**src/rtl/spi_mode1_slave_rx.sv**
```systemverilog
// SPI mode-1 (CPOL=0, CPHA=1) receive-only slave.
// Oversamples SCLK/CS/DI on clk, samples DI on each synchronized SCLK falling
// edge and presents completed words on a valid/ready interface. Overrun and
// truncated-frame conditions are reported as one-cycle pulses.
// Build option: define SPI_RX_MSB_FIRST_EN for MSB-first bit order
// (default is LSB-first).
module spi_mode1_slave_rx #(
    parameter int unsigned DATA_W      = 8,
    parameter int unsigned SYNC_STAGES = 2
) (
    input  logic              clk,
    input  logic              rst,
    input  logic              spi_sclk,
    input  logic              spi_cs,
    input  logic              spi_di,
    output logic [DATA_W-1:0] rx_data,
    output logic              rx_valid,
    input  logic              rx_ready,
    output logic              busy,
    output logic              overrun,
    output logic              frame_err
);

    localparam int unsigned CNT_W = $clog2(DATA_W + 1);

    typedef enum logic [1:0] {
        ST_IDLE  = 2'd0,
        ST_SHIFT = 2'd1
    } state_e;

    state_e                  state_q;
    logic [SYNC_STAGES-1:0]  sclk_sync_q;
    logic [SYNC_STAGES-1:0]  cs_sync_q;
    logic [SYNC_STAGES-1:0]  di_sync_q;
    logic                    sclk_prev_q;
    logic                    cs_prev_q;
    logic [CNT_W-1:0]        bit_cnt_q;
    logic [CNT_W-1:0]        bit_cnt_d;
    logic [DATA_W-1:0]       shreg_q;
    logic [DATA_W-1:0]       shreg_d;
    logic                    word_done_q;

    logic sclk_cur_c;
    logic cs_cur_c;
    logic di_cur_c;
    logic sclk_fall_c;
    logic cs_rise_c;
    logic cs_fall_c;

    // Input synchronizer chains plus one delayed copy for edge detection
    always_ff @(posedge clk) begin
        if (rst) begin
            sclk_sync_q <= '0;
            cs_sync_q   <= '1;
            di_sync_q   <= '0;
            sclk_prev_q <= 1'b0;
            cs_prev_q   <= 1'b1;
        end else begin
            sclk_sync_q <= {sclk_sync_q[SYNC_STAGES-2:0], spi_sclk};
            cs_sync_q   <= {cs_sync_q[SYNC_STAGES-2:0], spi_cs};
            di_sync_q   <= {di_sync_q[SYNC_STAGES-2:0], spi_di};
            sclk_prev_q <= sclk_sync_q[SYNC_STAGES-1];
            cs_prev_q   <= cs_sync_q[SYNC_STAGES-1];
        end
    end

    assign sclk_cur_c  = sclk_sync_q[SYNC_STAGES-1];
    assign cs_cur_c    = cs_sync_q[SYNC_STAGES-1];
    assign di_cur_c    = di_sync_q[SYNC_STAGES-1];
    assign sclk_fall_c = sclk_prev_q & ~sclk_cur_c;
    assign cs_rise_c   = ~cs_prev_q & cs_cur_c;
    assign cs_fall_c   = cs_prev_q & ~cs_cur_c;

    // Post-sample shift register and bit count for the current cycle
    always_comb begin
        bit_cnt_d = bit_cnt_q;
        shreg_d   = shreg_q;
        if ((state_q == ST_SHIFT) && sclk_fall_c) begin
`ifdef SPI_RX_MSB_FIRST_EN
            shreg_d = {shreg_q[DATA_W-2:0], di_cur_c};
`else
            shreg_d = {di_cur_c, shreg_q[DATA_W-1:1]};
`endif
            bit_cnt_d = bit_cnt_q + CNT_W'(1);
        end
    end

    // Frame FSM, word hand-off and error pulses
    always_ff @(posedge clk) begin
        if (rst) begin
            state_q     <= ST_IDLE;
            bit_cnt_q   <= '0;
            shreg_q     <= '0;
            word_done_q <= 1'b0;
            rx_data     <= '0;
            rx_valid    <= 1'b0;
            busy        <= 1'b0;
            overrun     <= 1'b0;
            frame_err   <= 1'b0;
        end else begin
            overrun     <= 1'b0;
            frame_err   <= 1'b0;
            word_done_q <= 1'b0;

            // A word completed last cycle: load it, or drop it if the slot is still full
            if (word_done_q) begin
                if (!rx_valid || rx_ready) begin
                    rx_data  <= shreg_q;
                    rx_valid <= 1'b1;
                end else begin
                    overrun <= 1'b1;
                end
            end else if (rx_valid && rx_ready) begin
                rx_valid <= 1'b0;
            end

            case (state_q)
                ST_IDLE: begin
                    busy <= 1'b0;
                    if (cs_fall_c) begin
                        state_q   <= ST_SHIFT;
                        busy      <= 1'b1;
                        bit_cnt_q <= '0;
                        shreg_q   <= '0;
                    end
                end
                ST_SHIFT: begin
                    busy      <= 1'b1;
                    shreg_q   <= shreg_d;
                    bit_cnt_q <= bit_cnt_d;
                    if (bit_cnt_d == CNT_W'(DATA_W)) begin
                        word_done_q <= 1'b1;
                        bit_cnt_q   <= '0;
                    end
                    // Sample first, then end the frame using the post-sample count
                    if (cs_rise_c) begin
                        state_q   <= ST_IDLE;
                        busy      <= 1'b0;
                        bit_cnt_q <= '0;
                        if ((bit_cnt_d != '0) && (bit_cnt_d != CNT_W'(DATA_W))) begin
                            frame_err <= 1'b1;
                            shreg_q   <= '0;
                        end
                    end
                end
                default: begin
                    state_q   <= ST_IDLE;
                    busy      <= 1'b0;
                    bit_cnt_q <= '0;
                end
            endcase
        end
    end

endmodule

```
**config.mk**
```make
export PLATFORM = ihp-sg13g2
export DESIGN_NAME = spi_mode1_slave_rx
export DESIGN_NICKNAME = d
export VERILOG_FILES = /design/src/rtl/spi_mode1_slave_rx.sv
export SDC_FILE = /design/constraint.sdc
export NUM_CORES = 1
export LEC_CHECK = 0
export BUFFER_PORTS_ARGS = -buffer_cell sg13g2_buf_2
export CORE_MARGIN = 20
export CORE_UTILIZATION = 25
export CTS_BUF_LIST = sg13g2_buf_4
export CTS_CLUSTER_SIZE = 5
export DETAILED_ROUTE_END_ITERATION = 8
export GPL_TIMING_DRIVEN = 0
export PLACE_DENSITY = 0.39
export SYNTH_ARGS = -nofsm -noshare
export SYNTH_HDL_FRONTEND = slang
export SYNTH_SLANG_ARGS = --single-unit
export TNS_END_PERCENT = 100
```
**constraint.sdc**
```tcl
create_clock -name clk -period 1.1 [get_ports clk]
set_input_delay 0.11 -clock clk [delete_from_list [all_inputs] [get_ports clk]]
set_output_delay 0.11 -clock clk [all_outputs]
set_load 0.005 [all_outputs]
```
# [Word level (Yosys, flattened, before mapping)]
# Index checks and enable logic that the tools add are counted.
# W data, S select, Z words.
[classes] add_sub_neg=1 multipliers=0 n_div=0 magnitude_cmp=0 eq_ne=6 shift=0 muxes=22 bitwise=9 n_reduce_logical=16
[ops] op="$mux W8" count=4
[ops] op="$mux W4" count=4
[ops] op="$pmux W8 S2" count=1
[ops] op="$mux W1" count=8
[ops] op="$pmux W4 S2" count=1
[ops] op="$reduce_and A2 Y1" count=4
[ops] op="$not A1 Y1" count=6
[ops] op="$add A4 B1 Y4 const B" count=1
[ops] op="$eq A4 B4 Y1 const B" count=1
[ops] op="$mux W2" count=2
[ops] op="$ne A2 B2 Y1 const B" count=2
[ops] op="$ne A4 B4 Y1 const B" count=1
[ops] op="$pmux W2 S2" count=1
[ops] op="$reduce_bool A2 Y1" count=2
[ops] op="$reduce_bool A4 Y1" count=1
[ops] op="$reduce_or A2 Y1" count=2
[ops] op="$and A1 B1 Y1" count=3
[ops] op="$logic_and A1 B1 Y1" count=3
[ops] op="$reduce_or A3 Y1" count=1
[ops] op="$eq A2 B1 Y1 const B" count=1
[ops] op="$logic_not A2 Y1" count=1
[ops] op="$ne A2 B1 Y1 const B" count=1
[ops] op="$pmux W1 S2" count=1
[ops] op="$logic_not A1 Y1" count=1
[ops] op="$logic_or A1 B1 Y1" count=1
[word_totals] register_bits=35 latch_bits=0 ramBits=0 rom_bits=0 in_bits=6 output_inout_bits=12 wordCells=68 n_memories=0

# [Logic depth before layout (Yosys ltp)]
# Gate-level depths: netlist of the first run.
[logic_depth] word_depth=9 mapped_depth=5 depth_no_buf=4

# [Worst setup path before layout of the first run]
# Ideal clock, no wire load.
[synth_timing] kind="reg-to-reg" from="reg sclk_prev_q" to="reg shreg_q[0]" setup_time_ps=122 t_arrival_ps=749 required_ps=978 path_slack_ps=229 stages_incl_launch_ff=6 n_path_buf=1 synth_period_minus_slack_ps=871 cell_sequence="dfrbpq_1 > nor2b_2 > mux2_1 > o21ai_1 > buf_4 > o21ai_1"
[synth_via] elab_chain_len=8 elab_cells_between_ends=10 cone_classes="eq/ne (1); mux (5); bitwise (1); reduce/logical (3)"
[synth_lines] element="start, declared" line="35" text="logic sclk_prev_q;"
[synth_lines] element="start signal, assigned" line="62" text="sclk_prev_q <= sclk_sync_q[SYNC_STAGES-1];"
[synth_lines] element="$and A1 B1 Y1 (*)" line="70" text="assign sclk_fall_c = sclk_prev_q & ~sclk_cur_c;"
[synth_lines] element="$logic_and A1 B1 Y1 (*)" line="78" text="if ((state_q == ST_SHIFT) && sclk_fall_c) begin"
[synth_lines] element="$mux W4" line="78"
[synth_lines] element="$ne A4 B4 Y1 / $reduce_bool A4 Y1 (equally long branches)" line="140" text="if ((bit_cnt_d != '0) && (bit_cnt_d != CNT_W'(DATA_W))) begin"
[synth_lines] element="$logic_and A1 B1 Y1" line="140"
[synth_lines] element="$mux W8" line="140"
[synth_lines] element="$mux W8 (*)" line="136" text="if (cs_rise_c) begin"
[synth_lines] element="$pmux W8 S2 (*)" line="117" text="case (state_q)"
[synth_lines] element="end signal, assigned" line="129" text="shreg_q <= shreg_d;"
[synth_lines] element="end, declared" line="39" text="logic [DATA_W-1:0] shreg_q;"
# Mark *: on every way between the ends. The rest lies on a longest branch, timed or not.
# A chain may end at the register's enable or synchronous reset.

# [Final worst setup path of the first run]
[layout_timing] from="reg sclk_prev_q" to="reg shreg_q[7]"
# The elaborated chain is that of the path after synthesis.

==> qor.yml, run 1 <==
avgSynthCellArea_um2: 18.5
clock_sinks: 34
p_seq_frac: 0.705
dr.pass1.iters: 4
n_antenna_cell: 0
synth_ff_type: "dfrbpq_1"
drc: 0
grt_max_degree: 9
grt_overflow_total: 0
crit_path_end_kind: "register"
drt_iter0_drc: 39
combPwrFrac: 0.033
fmax_mhz: 987
fin_tns_setup_ns: 0
cts_max_path_buffers: 2
drv_fanout: 0
slowest_delay_ns: 0.18
tightestPinTransition_ns: 0.265
slew_viol_final: 0
yosysUniqueCellTypes: 31
worstPathArrival_ns: 1.11
taps: 0
fin_cells: 224
rsz0062_at_grt: "no"
crit_top_cell: "o21ai_1"
min_period_ns: 1.01
worstSetupStartpointType: "register"
die_x_um: 146
fp-row-count: 27
netlist_top_cells_count: "34 x dfrbpq_1, 19 x a21oi_1, 19 x nand2_1"
power.leakage_nw: 466
io_pins: 18
drive_gt1_frac: 0.165
hold_violations: 0
ys_seq_area_frac: 0.597
yosysTopAreaCell: "dfrbpq_1"
wl_mm: 4.58
status: "complete, no violations"
vias_per_cell: 5.01
netlist_instances: 151
min_period_over_period: 0.921
ant_nets: 0
crit_family: "buffers and inverters"
syn_area_um2: 2790
path_class: "reg2reg"
ys_ff_latch: 34
min_path_type: "in2reg"
grt_pass1_wl_mm: 7.29
antenna_found_initial: 0
p_per_area_nw_per_um2: 699
port_buffers: 16
clock_latency_ns: 0.22
die_h_um: 146
gp_congestion: 0.472
wire_per_inst_um: 20.5
p_int_mw: 2.02
setup_viol_count_final: 0
cts_made_buffers: 9
ir_worst_vdd_mv: 11.5
finClkSkew_ns: 0.00275
cpMaxStageDelayCell: "dfrbpq_1"
hold_buffers: 0
power_frac_clock: 0.262
yosysTopAreaCellShare: 0.597
core_um2: 10700
path_cells: "nor2b_2 -> buf_2 -> mux2_1 -> o21ai_1 -> buf_4 -> o21ai_1"
clkTransAtPathRegs_ns: 0.04
dp_cells: 207
grt_use_total: 0.0319
grt_pass1_vias: 1138
tritoncts: "done"
power_switching_mw: 0.359
synth_most_common_cell: "dfrbpq_1"
crit_required_ns: 1.20
switching_share: 0.151
final_nets: 226
synth_area_leaders: "dfrbpq_1 60%, a21oi_1 6.2%, nand2_1 4.9%, nor2b_1 4.9%, nand3_1 4.2%"
path_max_fanout: 8
max_slew_margin: 0.894
vias: 1122
hpwlAfterDp_mm: 3.51
crit_buf_inv: 2
root_buffer: "buf_4"
dieArea_um2: 21200
yosysWarnings: 1
initial_core_util: 0.260
syn2layout_area_growth_pct: 22.1
htree_levels: 3
drv_cap: 0
## final cells by class
class                           instances  area [um^2]
Buffer                                  9          109
Clock buffer                            9          131
Clock inverter                          6         32.7
Fill cell                             730         7320
Inverter                                3         16.3
Multi-Input combinational cell        104          992
Sequential cell                        34         1670
Tie cell                               34          247
Timing Repair Buffer                   25          214
## final timing paths
path	end	from	slack [ns]	cells after the start
worst max-delay path	shreg_q[7]	sclk_prev_q	0.09	6
worst max register to register	shreg_q[7]	sclk_prev_q	0.09	6
worst min-delay path	sclk_sync_q[0]	spi_sclk	0.04	2
worst min register to register	di_sync_q[1]	di_sync_q[0]	0.26	1
## cell usage in the layout (no fill, tap or decap), drive strengths merged
| cell type | n |
|---|---|
| o21ai | 11 |
| nor3 | 3 |
| a221oi | 1 |
| or2 | 4 |
| nor2b | 17 |
| nand2b | 2 |
| xnor2 | 1 |
| inv | 9 |
| tiehi | 34 |
| a21o | 1 |
| and2 | 1 |
| a21oi | 19 |
| and3 | 2 |
| and4 | 1 |
| buf | 43 |
| mux2 | 2 |
| xor2 | 1 |
| dfrbpq | 34 |
| nor2 | 2 |
| or3 | 1 |
| nand3 | 13 |
| nand3b | 1 |
| nor4 | 2 |
| nand2 | 19 |
## worst reg2reg max path, stage delays in order (launching register included)
cell	delay, ns
dfrbpq_1	0.18
nor2b_2	0.13
buf_2	0.10
mux2_1	0.16
o21ai_1	0.10
buf_4	0.15
o21ai_1	0.07
## layer usage
| layer | up-vias | track usage | routed length (um) | part of all wire |
|---|---|---|---|---|
| Metal1 | 647 | - | - | - |
| Metal2 | 471 | 0.0801 | 2470 | 0.54 |
| Metal3 | 4 | 0.0509 | 2100 | 0.46 |
| Metal4 | 0 | 0 | 19 | 0.0041 |
| Metal5 | - | 0 | 0 | 0 |
## logic make-up after synthesis
family | after synthesis | share of synthesized area
multiplexers | 2 | 0.0130
AND/OR/NAND/NOR | 68 | 0.225
XOR/XNOR | 2 | 0.0104
flip-flops | 34 | 0.597
other | 1 | 0.00260
buffers and inverters | 12 | 0.0449
AO/OA/AOI/OAI | 32 | 0.107
## per-stage QoR
| stage | utilization | total power, mW | setup WS (ns) | hold slack [ns] | cell area [um^2] |
|---|---|---|---|---|---|
| floorplan | - | 1.75 | 0.229 | 0.200 | 3030 |
| CTS | 0.316 | 2.41 | 0.0634 | 0.0251 | 3390 |
| global placement | 0.296 | 1.77 | 0.137 | 0.249 | 3180 |
| detailed placement | 0.301 | 1.78 | 0.00361 | 0.249 | 3230 |
| global route | 0.318 | 2.48 | 0.0118 | 0.0146 | 3410 |
| finish | 0.318 | 2.38 | 0.0866 | 0.0380 | 3410 |
## timing repair
action | in CTS | in global routing
resized for setup | 1 | 0
pin swaps | 0 | 1
setup endpoints to repair | 2 | 4
setup buffers | 0 | 2
## state kept, by name (all words and copies together), names as in the netlist
register     cells
rx_data          8
shreg_q          8
bit_cnt_q        4
cs_sync_q        2
di_sync_q        2
sclk_sync_q      2
busy             1
cs_prev_q        1
frame_err        1
overrun          1
rx_valid         1
sclk_prev_q      1
state_q          1
word_done_q      1
## power groups by stage
stage / sequential [mW] / combinational, mW / clock, mW
finish: 1.68 / 0.0778 / 0.624
global route: 1.68 / 0.0886 / 0.717
CTS: 1.68 / 0.0771 / 0.656
detailed placement: 1.70 / 0.0767 / 0
global placement: 1.70 / 0.0732 / 0
floorplan: 1.70 / 0.0551 / 0
No activity file was read; power rests on OpenSTA's default activity.
==> inputs of run 2 (changes only) <==
--- a/config.mk
+++ b/config.mk
@@ -12,7 +12,7 @@
 export CTS_CLUSTER_SIZE = 5
 export DETAILED_ROUTE_END_ITERATION = 8
 export GPL_TIMING_DRIVEN = 0
-export PLACE_DENSITY = 0.39
+export PLACE_DENSITY = 0.44
 export SYNTH_ARGS = -nofsm -noshare
 export SYNTH_HDL_FRONTEND = slang
 export SYNTH_SLANG_ARGS = --single-unit
==> constraint.sdc (replaced) <==
create_clock -name clk -period 1.2 [get_ports clk]
set_input_delay 0.12 -clock clk [delete_from_list [all_inputs] [get_ports clk]]
set_output_delay 0.12 -clock clk [all_outputs]
set_load 0.005 [all_outputs]
==> qor.yml, run 2 (synthesized netlist as in run 1, its figures left out) <==
largest_registers: "rx_data (8), shreg_q (8), bit_cnt_q (4)"
grt_max_degree: 9  # unchanged
drt_iter0_drc: 54  # +38%
die_h_um: 146  # unchanged
wl_mm: 4.44  # -3.1%
hold_end: "sclk_sync_q[0]"
dr.pass1.iters: 4  # unchanged
path_max_fanout: 8  # unchanged
htree_levels: 3  # unchanged
fp-row-count: 27  # unchanged
power_switching_mw: 0.321  # -11%
worstPathArrival_ns: 1.15  # +0.04 ns
cpMaxStageDelayCell: "dfrbpq_1"
reg2reg_depth: 6  # unchanged
gp_congestion: 0.469  # -0.64%
status: "complete, no violations"
p_seq_frac: 0.708  # +0.003
setup_viol_count_final: 0  # unchanged
grt_overflow_total: 0  # unchanged
cts_max_path_buffers: 2  # unchanged
drive_gt1_frac: 0.162  # -0.00302
finClkSkew_ns: 0.00284  # +0.0000857 ns
clock_latency_ns: 0.22  # about the same
ir_worst_vdd_mv: 4.81  # -58%
min_period_ns: 1.05  # +0.0322 ns
routed-wl-metal3_mm: 2.05  # -2.1%
grt_pass1_wl_mm: 7.39  # +1.5%
nFillCells: 729  # -0.14%
wl_metal4_um: 32  # +68%
worstSetupStartpointType: "register"
min_path_type: "in2reg"
min_path_cells: 2  # unchanged
slew_viol_final: 0  # unchanged
n_antenna_cell: 0  # unchanged
fin_tns_setup_ns: 0  # unchanged
tightestPinTransition_ns: 0.270  # +0.00587 ns
rsz0062_at_grt: "no"
combPwrFrac: 0.032  # about the same
mostFrequentLayoutCells: "34 x dfrbpq_1, 34 x tiehi, 19 x nand2_1, 19 x buf_2, 19 x a21oi_1"
core_um2: 10700  # unchanged
slowest_delay_ns: 0.19  # about the same
r2r_end: "bit_cnt_q[2]"
ant_nets: 0  # unchanged
path_cells: "nor2b_2 -> buf_8 -> buf_2 -> nand3_1 -> nor4_2 -> a21o_1"
power_frac_clock: 0.260  # -0.002
max_slew_margin: 0.892  # -0.00234
cts_made_buffers: 9  # unchanged
cts_resized: 0  # -1
tritoncts: "done"
grt_pass1_vias: 1218  # +7.0%
clock_sinks: 34  # unchanged
grt_use_total: 0.0319  # +0.0000469
min-delay-start: "spi_sclk"
power.leakage_nw: 467  # +0.36%
min_period_over_period: 0.871  # -0.0500
taps: 0  # unchanged
vias: 1128  # +0.53%
drc: 0  # unchanged
metal2_length_mm: 2.35  # -4.6%
syn2layout_area_growth_pct: 21.5
initial_core_util: 0.260  # unchanged
port_buffers: 16  # unchanged
final_core_util: 0.316  # -0.00152
p_int_mw: 1.85  # -8.4%
path_class: "reg2reg"
r2r_start: "sclk_prev_q"
hold_violations: 0  # unchanged
fmax_mhz: 956  # -3.1%
switching_share: 0.148  # -0.00310
root_buffer: "buf_4"
crit_required_ns: 1.30  # +0.10 ns
dieArea_um2: 21200  # unchanged
top_layer: "Metal4"
clkTransAtPathRegs_ns: 0.04  # about the same
final_nets: 224  # -0.88%
hold_buffers: 0  # unchanged
r2r_slack_ns: 0.15  # +0.07 ns
antenna_found_initial: 0  # unchanged
hpwlAfterDp_mm: 3.35  # -4.4%
die_x_um: 146  # unchanged
wire_per_inst_um: 20.0  # -2.2%
p_per_area_nw_per_um2: 641  # -8.2%
cts_post_setup_buffers_inserted: 0  # unchanged
drv_fanout: 0  # unchanged
crit_path_end_kind: "register"
io_pins: 18  # unchanged
drv_cap: 0  # unchanged
vias_per_cell: 5.08  # +1.4%
[run 2: cell types whose count changed in the layout (fill, tap and decap cells not counted)]
cell   previous run  this run
buf_1            11        10
buf_2            20        19
[run 2: cell type report]
type / count / area (um^2) / share of cell area
plain buffers: 9 / 109 / 0.0321
flip-flops and latches: 34 / 1670 / 0.491
multi-input cells: 104 / 992 / 0.293
inverters: 3 / 16.3 / 0.00482
tie cells: 34 / 247 / 0.0728
clock buffers: 9 / 131 / 0.0385
clock inverters: 6 / 32.7 / 0.00963
repair buffers: 23 / 198 / 0.0583
[run 2: power by group through the flow]
stage / Sequential [mW] / Clock (mW) / Combinational, mW
2_1_floorplan: 1.56 / 0 / 0.0505
3_3_place_gp: 1.56 / 0 / 0.0675
3_5_place_dp: 1.56 / 0 / 0.0702
4_1_cts: 1.54 / 0.595 / 0.0707
5_1_grt: 1.54 / 0.639 / 0.0815
6_report: 1.54 / 0.564 / 0.0703
[run 2: stage by stage]
stage | setup WS [ns] | std cells | power [mW] | area, um^2 | hold slack, ns
2_1_floorplan | 0.329 | 184 | 1.61 | 3030 | 0.210
3_3_place_gp | 0.242 | 200 | 1.62 | 3180 | 0.248
3_5_place_dp | 0.0877 | 207 | 1.63 | 3230 | 0.250
4_1_cts | 0.0743 | 222 | 2.20 | 3390 | 0.0327
5_1_grt | 0.0716 | 222 | 2.26 | 3390 | 0.0198
6_report | 0.154 | 222 | 2.17 | 3390 | 0.0469
[run 2: worst max-delay path: cells and delay by family (launching register included)]
kind	cells	cell delay, ns
and+or+nand+nor	3	0.42
DFF	1	0.19
AOI/OAI and AO/OA	1	0.10
buffers and inverters	2	0.24
[run 2: worst max path at each step]
stage / start / to / cells after the start
5_1_grt: sclk_prev_q / bit_cnt_q[2] / 6
3_3_place_gp: sclk_prev_q / shreg_q[2] / 5
6_report: sclk_prev_q / bit_cnt_q[2] / 6
3_5_place_dp: sclk_prev_q / bit_cnt_q[2] / 6
2_1_floorplan: sclk_prev_q / shreg_q[0] / 5
4_1_cts: sclk_prev_q / bit_cnt_q[2] / 6
[run 2: per-layer routing]
metal	up-vias	global-route usage
Metal5	-	0
Metal3	7	0.0522
Metal2	475	0.0786
Metal4	0	0
Metal1	646	-
==> inputs of run 3 (changes only) <==
--- a/config.mk
+++ b/config.mk
@@ -12,7 +12,7 @@
 export CTS_CLUSTER_SIZE = 5
 export DETAILED_ROUTE_END_ITERATION = 8
 export GPL_TIMING_DRIVEN = 0
-export PLACE_DENSITY = 0.44
+export PLACE_DENSITY = 0.43
 export SYNTH_ARGS = -nofsm -noshare
 export SYNTH_HDL_FRONTEND = slang
 export SYNTH_SLANG_ARGS = --single-unit
==> qor.yml, run 3 (synthesized netlist as in run 1, its figures left out) <==
grt_pass1_wl_mm: 7.42  # +0.39%
clkTransAtPathRegs_ns: 0.04  # about the same
nFillCells: 741  # +1.6%
finClkSkew_ns: 0.00593  # +0.00309 ns
gp_congestion: 0.469  # unchanged
path_class: "reg2reg"
grt_pass1_vias: 1246  # +2.3%
hold_buffers: 0  # unchanged
largest_registers: "rx_data (8), shreg_q (8), bit_cnt_q (4)"
taps: 0  # unchanged
crit_path_end_kind: "register"
min_period_over_period: 0.917  # +0.0460
syn2layout_area_growth_pct: 21.5  # about the same
n_antenna_cell: 0  # unchanged
grt_use_total: 0.0318  # -0.0000937
htree_levels: 3  # unchanged
cts_resized: 0  # unchanged
critPathCapture: "bit_cnt_q[2]"
cts_made_buffers: 9  # unchanged
die_x_um: 146  # unchanged
drv_cap: 0  # unchanged
hold_violations: 0  # unchanged
max_slew_margin: 0.890  # -0.00216
fin_tns_setup_ns: 0  # unchanged
worstPathArrival_ns: 1.21  # +0.06 ns
tritoncts: "done"
wl_mm: 4.48  # +0.86%
status: "complete, no violations"
path_cells: "nor2b_2 -> buf_8 -> buf_1 -> nand3_1 -> nor4_2 -> a21o_1"
power.leakage_nw: 465  # -0.53%
drt_iter0_drc: 47  # -13%
rsz0062_at_grt: "no"
core_um2: 10700  # unchanged
clock_latency_ns: 0.23  # about the same
hpwlAfterDp_mm: 3.35  # -0.10%
wire_per_inst_um: 20.2  # +0.86%
dr.pass1.iters: 6  # +2
fin_cells: 222  # unchanged
p_per_area_nw_per_um2: 645  # +0.57%
dieArea_um2: 21200  # unchanged
critPathLaunch: "sclk_prev_q"
initial_core_util: 0.260  # unchanged
r2r_slack_ns: 0.1  # -0.06 ns
grt_overflow_total: 0  # unchanged
crit_required_ns: 1.31  # about the same
worstSetupStartpointType: "register"
drive_gt1_frac: 0.158  # -0.00450
port_buffers: 16  # unchanged
path_max_fanout: 8  # unchanged
crit_buf_inv: 2  # unchanged
root_buffer: "buf_4"
crit_family: "simple AND/OR/NAND/NOR gates"
r2r_start: "sclk_prev_q"
vias: 1138  # +0.89%
tightestPinTransition_ns: 0.276  # +0.00541 ns
fmax_mhz: 908  # -5.0%
cts_max_path_buffers: 2  # unchanged
r2r_end: "bit_cnt_q[2]"
grt_max_degree: 9  # unchanged
ant_nets: 0  # unchanged
die_h_um: 146  # unchanged
io_pins: 18  # unchanged
cpMaxStageDelayCell: "dfrbpq_1"
holdWs_ns: 0.0458  # -0.00105 ns
reg2reg_depth: 6  # unchanged
final_nets: 224  # unchanged
slew_viol_final: 0  # unchanged
cts_post_setup_buffers_inserted: 0  # unchanged
drv_fanout: 0  # unchanged
min_path_type: "in2reg"
mostFrequentLayoutCells: "34 x dfrbpq_1, 34 x tiehi, 19 x nand2_1, 19 x a21oi_1, 18 x buf_2"
min_period_ns: 1.10  # +0.0552 ns
ir_worst_vdd_mv: 4.69  # -2.4%
fp-row-count: 27  # unchanged
dp_cells: 207  # unchanged
vias_per_cell: 5.13  # +0.89%
drc: 0  # unchanged
path_depth: 6  # unchanged
antenna_found_initial: 0  # unchanged
slowest_delay_ns: 0.18  # about the same
setup_viol_count_final: 0  # unchanged
clock_sinks: 34  # unchanged
-- run 3: changes by cell type in the layout (fill, tap and decap cells not counted) --
cell,delta
buf_1,+1
buf_2,-1
-- run 3: metrics by stage --
step / util / setup slack [ns] / power [mW] / instance area, um^2
6_report: 0.316 / 0.0992 / 2.18 / 3390
5_1_grt: 0.316 / 0.00551 / 2.28 / 3390
4_1_cts: 0.316 / 0.0933 / 2.22 / 3390
3_5_place_dp: 0.301 / 0.101 / 1.63 / 3230
3_3_place_gp: 0.296 / 0.237 / 1.62 / 3180
2_1_floorplan: - / 0.329 / 1.61 / 3030
-- run 3: power by group --
part / switching [mW] / internal [mW] / total [mW]
clock network: 0.285 / 0.290 / 0.575
logic: 0.0435 / 0.0273 / 0.0709
registers: 0.00374 / 1.53 / 1.54
total: 0.333 / 1.85 / 2.18
-- run 3: per-layer routing --
layer	part of all wire	vias to the layer above	wire, um	track usage
Metal2	0.51	488	2290	0.0740
Metal1	-	644	-	-
Metal5	0	-	0	0
Metal3	0.48	6	2160	0.0553
Metal4	0.0065	0	29	0
-- run 3: area by class of cell --
| type | count | area (um^2) | area share |
|---|---|---|---|
| Tie cell | 34 | 247 | 0.0728 |
| Multi-Input combinational cell | 104 | 992 | 0.293 |
| Sequential cell | 34 | 1670 | 0.491 |
| Clock inverter | 6 | 32.7 | 0.00964 |
| Buffer | 9 | 109 | 0.0321 |
| Timing Repair Buffer | 23 | 196 | 0.0578 |
| Inverter | 3 | 16.3 | 0.00482 |
| Clock buffer | 9 | 131 | 0.0385 |
-- run 3: worst min-delay path by stage --
stage,to,depth (start not counted),from
floorplan,di_sync_q[0],1,spi_di
global placement,sclk_sync_q[1],1,sclk_sync_q[0]
detailed placement,di_sync_q[1],1,di_sync_q[0]
CTS,sclk_sync_q[0],2,spi_sclk
global route,sclk_sync_q[0],2,spi_sclk
finish,di_sync_q[0],2,spi_di
